<file path="config.mk">
export PLATFORM = ihp-sg13g2
export DESIGN_NAME = rtdf_flow_controller
export DESIGN_NICKNAME = d
export VERILOG_FILES = /design/src/rtl/rtdf_flow_controller.sv
export SDC_FILE = /design/constraint.sdc
export NUM_CORES = 1
export LEC_CHECK = 0
export BUFFER_PORTS_ARGS = -buffer_cell sg13g2_buf_2
export CAP_MARGIN = 40
export CORE_MARGIN = 24
export CORE_UTILIZATION = 25
export DETAILED_ROUTE_END_ITERATION = 6
export SLEW_MARGIN = 20
export SYNTH_ARGS = -nofsm -noshare
export SYNTH_HDL_FRONTEND = slang
export SYNTH_SLANG_ARGS = --single-unit
</file>
<file path="constraint.sdc">
create_clock -name clk -period 2.6 [get_ports clk]
set_input_delay 0.13 -clock clk [delete_from_list [all_inputs] [get_ports clk]]
set_output_delay 0.13 -clock clk [all_outputs]
set_load 0.02 [all_outputs]
</file>
<file path="src/rtl/rtdf_flow_controller.sv">
// Sample-domain flow/recovery controller: start-up sequencing, hysteresis backpressure, starvation and stall recovery.
// One-cycle latency with all outputs registered from next state; halt_packet stalls RX FIFO reads into the processor.
module rtdf_flow_controller #(
    parameter logic [8:0]  START_LEVEL  = 9'd128,
    parameter logic [8:0]  HIGH_WATER   = 9'd480,
    parameter logic [8:0]  LOW_WATER    = 9'd384,
    parameter logic [15:0] STARVE_LIMIT = 16'd1000,
    parameter logic [15:0] WDOG_LIMIT   = 16'd50000,
    parameter logic [7:0]  RESET_CYCLES = 8'd16
) (
    input  logic       clk,
    input  logic       reset_n,
    input  logic       enable,
    input  logic       link_status,
    input  logic       packet_empty,
    input  logic       packet_read,
    input  logic [8:0] words_available,
    output logic       halt,
    output logic       halt_packet,
    output logic       proc_reset,
    output logic       running,
    output logic [2:0] state,
    output logic [8:0] underrun_count,
    output logic [8:0] recovery_count
);

    typedef enum logic [2:0] {
        IDLE    = 3'd0,
        PREFILL = 3'd1,
        RUN     = 3'd2,
        STARVED = 3'd3,
        RECOVER = 3'd4
    } fc_state_t;

    fc_state_t   state_q;
    fc_state_t   state_nxt;
    logic [15:0] timer;
    logic [15:0] timer_nxt;
    logic        halt_packet_nxt;
    logic        armed;

    assign state = state_q;

    always_comb begin
        state_nxt = state_q;
        case (state_q)
            IDLE: begin
                if (link_status && enable) state_nxt = PREFILL;
            end
            PREFILL: begin
                if (words_available >= START_LEVEL)        state_nxt = RUN;
                else if (timer == WDOG_LIMIT - 16'd1)      state_nxt = RECOVER;
            end
            RUN: begin
                if (packet_empty)                          state_nxt = STARVED;
                else if (timer == WDOG_LIMIT - 16'd1)      state_nxt = RECOVER;
            end
            STARVED: begin
                if (words_available >= START_LEVEL)        state_nxt = RUN;
                else if (timer == STARVE_LIMIT - 16'd1)    state_nxt = RECOVER;
            end
            RECOVER: begin
                if (timer == {8'd0, RESET_CYCLES} - 16'd1) state_nxt = PREFILL;
            end
            default: state_nxt = IDLE;
        endcase
        // Losing link or enable wins over everything, truncating any reset pulse.
        if (!link_status || !enable) state_nxt = IDLE;
    end

    always_comb begin
        timer_nxt = timer;
        if (state_nxt != state_q)
            timer_nxt = 16'd0;
        else if (state_q == RUN && (packet_read || packet_empty))
            timer_nxt = 16'd0;
        else if (timer != 16'hFFFF)
            timer_nxt = timer + 16'd1;
    end

    always_comb begin
        halt_packet_nxt = halt_packet;
        if (state_nxt == IDLE || state_nxt == RECOVER)
            halt_packet_nxt = 1'b0;
        else if (words_available >= HIGH_WATER)
            halt_packet_nxt = 1'b1;
        else if (words_available < LOW_WATER)
            halt_packet_nxt = 1'b0;
    end

    // armed delays the first state change to the second edge after reset release.
    always_ff @(posedge clk or negedge reset_n) begin
        if (!reset_n) begin
            armed          <= 1'b0;
            state_q        <= IDLE;
            timer          <= 16'd0;
            halt           <= 1'b1;
            halt_packet    <= 1'b0;
            proc_reset     <= 1'b0;
            running        <= 1'b0;
            underrun_count <= 9'd0;
            recovery_count <= 9'd0;
        end else if (!armed) begin
            armed <= 1'b1;
        end else begin
            state_q     <= state_nxt;
            timer       <= timer_nxt;
            halt        <= (state_nxt != RUN);
            running     <= (state_nxt == RUN);
            proc_reset  <= (state_nxt == RECOVER);
            halt_packet <= halt_packet_nxt;
            if (state_q == RUN && state_nxt == STARVED && underrun_count != 9'h1FF)
                underrun_count <= underrun_count + 9'd1;
            if (state_q != RECOVER && state_nxt == RECOVER && recovery_count != 9'h1FF)
                recovery_count <= recovery_count + 9'd1;
        end
    end

endmodule

</file>
== Word level (Yosys, flattened, before mapping) ==
Index checks and enable logic that the tools add are counted.

* Output and inout port bits: 25
* Word-level logic and storage cells: 65
* Flip-flop bits (word level): 42
* Input bits: 15

* Reductions and logical operators: 19
* Equal/unequal tests: 16
* Muxes and demuxes: 15
* $lt $le $gt $ge: 3
* Add/subtract/negate cells: 3

{| class="wikitable"
|+ Operators with widths
! kind !! count
|-
| 16-bit 2-to-1 mux || 3
|-
| 3-bit 2-to-1 mux || 8
|-
| 9-bit by 1-bit adder with 9-bit output, second input constant || 2
|-
| 9-bit inequality test, second input constant || 2
|-
| 16-bit by 1-bit adder with 16-bit output, second input constant || 1
|-
| 16-bit by 10-bit == test with 1-bit output, second input constant || 1
|-
| 16-bit == test, second input constant || 1
|-
| 16-bit by 4-bit == test with 1-bit output, second input constant || 1
|-
| 16-bit inequality test, second input constant || 1
|-
| 3-bit case mux with 5 select lines || 1
|-
| 3-bit by 2-bit == test with 1-bit output, second input constant || 4
|-
| 9-bit by 8-bit greater-or-equal comparator with 1-bit output, second input constant || 1
|-
| 9-bit greater-or-equal comparator, second input constant || 1
|-
| 9-bit < comparator, second input constant || 1
|-
| 2-bit AND reduction || 4
|-
| 3-bit == test, second input constant || 2
|-
| 1-bit logical AND || 6
|-
| 3-bit logical NOT || 2
|-
| 3-bit nonzero test || 2
|-
| 3-bit by 1-bit == test with 1-bit output, second input constant || 1
|-
| 1-bit logical OR || 3
|-
| 1-bit 2-to-1 mux || 3
|-
| 3-bit by 2-bit inequality test with 1-bit output, second input constant || 1
|-
| 3-bit inequality test || 1
|-
| 2 further kinds || 3
|}

== Logic depth before layout (Yosys ltp) ==
Gate-level depths: netlist (run 1).

* Word-level depth: 9
* Gate-level depth with buffers: 10
* Mapped depth without buffers: 7

== Worst setup path after synthesis (run 1) ==
No wires, ideal clock.

* Path type: reg-to-reg
* Start point: register timer[13]
* End point: register underrun_count[3]
* Library setup time: 125 ps
* Buffers on the path: 0
* Stages on the path, launching flop included: 8
* Data required time: 2,475 ps
* Period minus slack after synthesis: 1,577 ps
* Path slack: 1,023 ps
* Arrival: 1,452 ps
* Cell sequence: dfrbpq_1 -> or4_1 -> nor4_2 -> a21o_2 -> a22oi_1 -> nor4_2 -> nand4_1 -> xnor2_1

* Longest elaborated chain between the ends: 9
* Elaborated cells between the ends (all ways): 15
* Classes of those cells: eq/ne (4); mux (8); reduce/logical (3)

{| class="wikitable"
|+ Ends and longest elaborated chain
! element !! RTL line !! source
|-
| start, declared || 37 || <nowiki>logic [15:0] timer;</nowiki>
|-
| start signal, assigned || 107 || <nowiki>timer <= timer_nxt;</nowiki>
|-
| 16-bit by 10-bit == test with 1-bit output or 16-bit == test (tied branches) || 60, 52, 56 ||
|-
| 3-bit 2-to-1 mux (on tied branches) || 60, 52, 56 ||
|-
| 3-bit 2-to-1 mux (on tied branches) || 59, 51, 55 ||
|-
| 3-bit case mux with 5 select lines (*) || 46 || <nowiki>case (state_q)</nowiki>
|-
| 3-bit 2-to-1 mux (*) || 68 || <nowiki>if (!link_status || !enable) state_nxt = IDLE;</nowiki>
|-
| 3-bit by 2-bit == test with 1-bit output (*) || 112 || <nowiki>if (state_q == RUN && state_nxt == STARVED && underrun_count != 9'h1FF)</nowiki>
|-
| 1-bit logical AND (*) (2 in a row) || 112 ||
|-
| 2-bit AND reduction (no line) (*) || -- ||
|-
| end signal, assigned || 113 || <nowiki>underrun_count <= underrun_count + 9'd1;</nowiki>
|-
| end, declared || 23 || <nowiki>output logic [8:0] underrun_count,</nowiki>
|}

Mark *: on every way between the ends. The rest lies on a longest branch, timed or not.
A chain may end at the register's enable or synchronous reset.

== Final worst setup path (run 1) ==
* Start point: register timer[3]
* End point: register timer[1]

* Longest elaborated chain between the ends: 8
* Elaborated cells between the ends (all ways): 16
* Classes of those cells: eq/ne (5); mux (9); reduce/logical (2)

{| class="wikitable"
|+ Ends and longest elaborated chain
! element !! RTL line !! source
|-
| 16-bit by 10-bit == test with 1-bit output or 16-bit == test (tied branches) || 60, 52, 56 ||
|-
| 3-bit 2-to-1 mux (on tied branches) || 60, 52, 56 ||
|-
| 3-bit 2-to-1 mux (on tied branches) || 59, 51, 55 ||
|-
| 3-bit case mux with 5 select lines || 46 ||
|-
| 3-bit 2-to-1 mux || 68 ||
|-
| 3-bit inequality test || 73 || <nowiki>if (state_nxt != state_q)</nowiki>
|-
| 3-bit nonzero test (no line) || -- ||
|-
| 2-bit AND reduction (no line) || -- ||
|}

Several ways; a longest one is shown, not always the timed one.

==> metrics.md, run 1 <==
| Metric | Value |
|---|---|
| Layout Cells excl Fill | between 300 and 400 |
| Pwr per Cell Area | 281 nW/µm² |
| FP Rows | 34 |
| Part of the power in registers | 67.5% |
| Post-synth top cells | dfrbpq_1 (41), nor2_1 (27), nand2_1 (25), nand3_1 (24), inv_1 (19) |
| RSZ-0062 raised after global routing | no |
| Endpoints failing hold | 0 |
| # Taps | 0 |
| N_diodes | 0 |
| Total Die Area | roughly 33,000 µm² |
| Outcome | complete, no violations |
| Synth top area cells | dfrbpq_1 (45%), nand3_1 (4.9%), nor2_1 (4.4%) |
| Initial core utilization | between 20% and 30% |
| CTS tree | built |
| Final min period | between 2 and 2.5 ns |
| Internal Pwr Total | roughly 1.1 mW |
| Setup TNS Final | 0 ns |
| Yosys cell types | 32 |
| Worst skew pair latency | 0.23 ns |
| Largest net degree at the start of global routing | 9 |
| Final Wtd Congestion | around 0.49 |
| Peak VDD IR | ~1.7 mV |
| Mapped Area | 4430 µm² |
| Die W | between 150 and 200 µm |
| Slew @ Worst Pin | ~0.56 ns |
| DIE HEIGHT | 181 µm |
| Clk buf depth | 2 |
| DP Cell Count | roughly 340 |
| Clock power share | about 20% |
| Post_cts resized | 0 |
| DRC Markers | 0 |
| Worst stage delay on the critical path | approximately 0.44 ns |
| GRT Util Overall | 3.71% |
| Vias per inst | approximately 6.5 |
| Final setup violation count | 0 |
| Slew Viols, Final | 0 |
| Synth area leader | dfrbpq_1 |
| Crit. End Element | register |
| Vias in the first global route | around 2.3k |
| Switching part of the total | roughly 21% |
| Initial antenna violation count | 0 |
| Clock-pin slew on the worst setup and hold paths | approximately 0.050 ns |
| Worst endpoint data arrival time | about 2.2 ns |
| Top delay family on crit path | compound AO/OA/AOI/OAI gates |
| Final #Nets | ~360 |
| Startpoint types | register |
| Maximum fanout along the worst path | 8 |
| Buf/Inv on CP | 1 |
| Clk sink count | 41 |
| Root Driver | buf_4 |
| Top-count cell post-synth | dfrbpq_1 |
| WL per Instance | 24.8 µm |
| Sequential-to-total area share from yosys stat | a little under half |
| Crit share post-route | 79.5% |
| Via Count | around 2.3k |
| Area grow syn2layout | 11.8% |
| Ports | 40 |
| Remaining global-route overflow | 0 |
| Share of cells above drive strength 1 | between 10% and 20% |
| Static leakage | 773 nW |
| Initial DRC Count | 73 |
| Max-fanout violation count | 0 |
| Detailed-router iteration count before antenna repair | 4 |
| Post-CTS Setup Bufs | 0 |
| First-pass GRT wire length | 14,300 µm |
| Crit path cell chain | nand4_1, nor4_1, a221oi_1, a221oi_1, buf_1, nor4_1, o21ai_1, o21ai_1 |
| Buffers on Ports | 34 |
| Top cell type's share of synthesized area | between 40% and 50% |
| Final worst clock skew | between 0.008 and 0.009 ns |
| Syn Area/Cell | between 10 and 15 µm² |
| Top_reg_cell synth | dfrbpq_1 |
| Htree depth | 3 |
| Worst Path Class, Setup | reg -> reg |
| Hold Slack | 0.108 ns |
| Rel. slew slack | 77.8% |
| Worst min path class | in -> async |
| Comb power frac | about an eighth |
| Syn. warnings | 1 |
| Maxcap violations | 0 |
| Sw Pwr | around 0.29 mW |
| Post-synthesis register bit count | 41 |
| Crit-path slowest cell | a221oi_1 |
| Hold buffer count at cts | 0 |
| Final HPWL DP | 6920 µm |
| DRT Wirelength | 8780 µm |
| Core ar. | around 17,000 µm² |
| Req. time, crit path | 2.71 ns |
| Syn_nets | 311 |
| Num CTS Buffers | 9 |
| ANT nets after route | 0 |
| Post-Synthesis Cells | slightly below 300 |
| Peak Freq | 484 MHz |
## metal layers
metal	wire length [µm]	vias up	track usage (%)
Metal4	208	0	0.0539
Metal3	3830	45	5.88
Metal5	0	-	0
Metal1	-	1191	-
Metal2	4740	1050	9.28
## registers in the layout, indices dropped and copies added, names as in the netlist
| name | count |
|---|---|
| armed | 1 |
| halt | 1 |
| halt_packet | 1 |
| proc_reset | 1 |
| recovery_count | 9 |
| running | 1 |
| state | 2 |
| timer | 16 |
| underrun_count | 9 |
## path summary, 6_finish.rpt
path | startpoint | to | slack (ns) | depth (start not counted)
hold reg to reg | running$_DFFE_PN0P_ | running$_DFFE_PN0P_ | 0.29 | 2
max in group asynchronous | reset_n | halt_packet$_DFFE_PN0P_ | 1.98 | 3
setup reg to reg | timer[3]$_DFFE_PN0P_ | timer[1]$_DFFE_PN0P_ | 0.53 | 8
hold / removal | reset_n | recovery_count[2]$_DFFE_PN0P_ | 0.11 | 1
min in group clk | words_available[7] | halt_packet$_DFFE_PN0P_ | 0.11 | 3
setup / recovery | timer[3]$_DFFE_PN0P_ | timer[1]$_DFFE_PN0P_ | 0.53 | 8
## power groups by stage
stage,registers (mW),clock network [mW],logic (mW)
finish,0.939,0.286,0.167
global route,0.942,0.323,0.185
CTS,0.939,0.295,0.164
detailed placement,0.950,0,0.163
global placement,0.949,0,0.159
floorplan,0.941,0,0.117
## cells by family (layout without fill, tap and decap cells)
family,Yosys count,in the layout,share of synthesized area [%]
AO/OA/AOI/OAI,57,57,13.5
flip-flops,41,41,45.3
AND/OR/NAND/NOR,148,148,30.6
other,1,1,0.164
multiplexers,1,1,0.409
buffers and inverters,32,90,4.75
XOR/XNOR,16,16,5.24
## layout by cell type, fill, tap and decap left out, types with 2 or more instances in the layout
cell and instances:
a22oi_1 6, a21oi_1 17, nor4_2 2, xnor2_1 13, xor2_1 3, nand4_1 13
or3_2 2, a221oi_1 6, buf_2 34, o21ai_1 18, buf_1 21, and4_1 2
buf_4 9, inv_1 26, nor3_1 16, nand2_1 25, nor2_1 27, nand2b_1 3
and2_1 8, dfrbpq_1 41, nand3_1 24, or2_1 6, or4_1 2, a21o_1 9
nand3b_1 2, nor2b_1 5, nor4_1 9
## area by class of cell
| cell class | instances | area (µm²) |
|---|---|---|
| fillers | 1159 | 12100 |
| multi-input cells | 222 | 2210 |
| flip-flops and latches | 41 | 2010 |
| repair buffers | 55 | 461 |
| clock buffers | 9 | 131 |
| inverters | 19 | 103 |
| clock inverters | 7 | 38.1 |
| tie cells | 1 | 7.26 |
## stage by stage
step | utilization [%] | power, mW | cell area, µm² | setup slack, ns
CTS | 29.0 | 1.40 | 4960 | 0.589
detailed placement | 28.0 | 1.11 | 4790 | 0.607
floorplan | - | 1.06 | 4430 | 1.02
finish | 29.0 | 1.39 | 4960 | 0.532
global placement | 28.0 | 1.11 | 4790 | 0.632
global route | 29.0 | 1.45 | 4960 | 0.405
Note: power is estimated with default switching activity, not from simulation.
==> run 2: changes to the inputs <==
- clock period: 2.6 -> 2 ns (I/O delays scaled with it)
==> metrics.md, run 2 (synthesized netlist as in run 1, its figures left out) <==
| Metric | Value |
|---|---|
| Root Driver | buf_4 |
| # Taps | 0 |
| Core ar. | roughly 17,000 µm² |
| Initial DRC Count | 110 |
| Min-delay src | words_available[7] |
| Internal Pwr Total | between 1 and 1.5 mW |
| Final WS setup | 0.171 ns |
| Pwr Total | 1.82 mW |
| Peak VDD IR | about 2.6 mV |
| Outcome | complete, no violations |
| Vias per inst | roughly 6.4 |
| Most common cell after layout, fill and taps aside | dfrbpq_1 |
| Slew Viols, Final | 0 |
| Worst Path Class, Setup | reg -> reg |
| Rel. slew slack | 85.7% |
| Num CTS Buffers | 9 |
| Part of the power in registers | 67.0% |
| Req. time, crit path | 2.11 ns |
| RSZ-0062 raised after global routing | no |
| Worst min path class | in -> reg |
| Die W | 181 µm |
| Static leakage | about 770 nW |
| Ports | 40 |
| DRT Wirelength | roughly 9300 µm |
| Worst skew pair latency | 0.23 ns |
| DRC Markers | 0 |
| FF-to-FF path depth | 8 |
| Most frequent cells in the layout | dfrbpq_1 (41), buf_2 (36), nor2_1 (27), buf_1 (27), inv_1 (26) |
| Final min period | ~1.8 ns |
| Maximum fanout along the worst path | 7 |
| Largest net degree at the start of global routing | 9 |
| Peak Freq | ~550 MHz |
| Largest register FFs | 16 |
| Startpoint types | register |
| Slew @ Worst Pin | approximately 0.36 ns |
| Setup TNS Final | 0 ns |
| DIE HEIGHT | around 180 µm |
| Sw Pwr | approximately 0.38 mW |
| Area grow syn2layout | 13.5% |
| Metal4 usage | less than 1% |
| Crit share post-route | between 90% and 100% |
| Switching part of the total | a little over a fifth |
| Buffers on Ports | 34 |
| Final setup violation count | 0 |
| CTS tree | built |
| First-pass GRT wire length | about 15,000 µm |
| Clk buf depth | 2 |
| Final HPWL DP | around 7200 µm |
| Largest registers | timer (16), recovery_count (9), underrun_count (9) |
| Biggest register | timer |
| Endpoints failing hold | 0 |
| Final #Nets | 373 |
| Busiest grt layer | Metal2 |
| GR Metal3 Demand/Resource | under 10% |
| WL per Instance | between 20 and 30 µm |
| N_diodes | 0 |
| Vias in the first global route | roughly 2.4k |
| ANT nets after route | 0 |
| Final worst clock skew | between 0.003 and 0.004 ns |
| Hold Slack | between 0.06 and 0.07 ns |
| Htree depth | 3 |
| Detailed-router iteration count before antenna repair | 4 |
| Initial core utilization | 26.0% |
| GRT Metal2 Usage | about a tenth |
| Layout Cells excl Fill | 363 |
| Via Count | about 2.3k |
| Worst endpoint data arrival time | between 1.5 and 2 ns |
| Worst Hold End | halt_packet$_DFFE_PN0P_ |
| Comb power frac | between 10% and 20% |
| FP Rows | 34 |
| Initial antenna violation count | 0 |
| GRT Util Overall | 3.84% |
| WHS Path Cells | 3 |
| Launching point of the worst reg2reg path | timer[7]$_DFFE_PN0P_ |
| Remaining global-route overflow | 0 |
| Share of cells above drive strength 1 | between 10 and 15% |
| Clk sink count | 41 |
| R2R Path End | timer[8]$_DFFE_PN0P_ |
| Clock-pin slew on the worst setup and hold paths | 0.04 ns |
| DP Worst Slack | approximately 0.13 ns |
| Clock power share | 20.4% |
| Max-fanout violation count | 0 |
| Crit. End Element | register |
| Total Die Area | roughly 33,000 µm² |
| DP Cell Count | 345 |
| Maxcap violations | 0 |
| Reg-to-reg slack, setup | roughly 0.17 ns |
| Pwr per Cell Area | between 300 and 400 nW/µm² |
| Post_cts resized | 0 |
| Final Wtd Congestion | around 0.49 |
==> run 2: cell types whose count changed in the layout (fill, tap and decap cells not counted) <==
cell	delta
buf_2	+2
buf_4	+1
buf_1	+6
==> run 2: critical path, cell delays in order, from the launching register on <==
cell      delay, ns
dfrbpq_1       0.21
buf_1          0.16
nand4_1        0.25
nor4_1         0.32
nand4_1        0.27
nand3_1        0.20
or2_1          0.12
nand3_1        0.09
a22oi_1        0.08
==> run 2: power by group through the flow <==
stage               registers [mW]  clock network [mW]  logic (mW)
finish                        1.22               0.371       0.230
global route                  1.22               0.418       0.255
floorplan                     1.22                   0       0.153
global placement              1.23                   0       0.213
detailed placement            1.23                   0       0.221
CTS                           1.22               0.385       0.223
==> run 2: what timing repair did <==
item,4_1_cts,5_1_grt
setup buffers,0,2
endpoints found under the setup margin,0,7
hold endpoints to repair,0,0
hold buffers,0,0
==> run 2: worst max path at each step <==
stage                                startpoint                       endpoint
after global routing       timer[7]$_DFFE_PN0P_           timer[8]$_DFFE_PN0P_
final                      timer[7]$_DFFE_PN0P_           timer[8]$_DFFE_PN0P_
after CTS                 timer[13]$_DFFE_PN0P_           timer[4]$_DFFE_PN0P_
after floorplan           timer[13]$_DFFE_PN0P_  underrun_count[3]$_DFFE_PN0P_
after global placement    timer[13]$_DFFE_PN0P_           timer[4]$_DFFE_PN0P_
after detailed placement  timer[13]$_DFFE_PN0P_           timer[4]$_DFFE_PN0P_
==> run 2: cell type report <==
class | count | area [µm²]
fillers | 1173 | 12100
clock inverters | 7 | 38.1
inverters | 19 | 103
multi-input cells | 222 | 2210
flip-flops and latches | 41 | 2010
repair buffers | 64 | 537
clock buffers | 9 | 131
tie cells | 1 | 7.26
==> run 2: routing by layer <==
layer | up-vias | wire [µm]
Metal4 | 2 | 374
Metal1 | 1208 | -
Metal2 | 1050 | 4960
Metal5 | - | 8
Metal3 | 77 | 3950
==> run 2: metrics by stage <==
stage	util, %	area (µm²)
6_report	29.5	5030
5_1_grt	29.5	5030
4_1_cts	29.3	5010
3_5_place_dp	28.3	4840
3_3_place_gp	28.3	4840
2_1_floorplan	-	4430
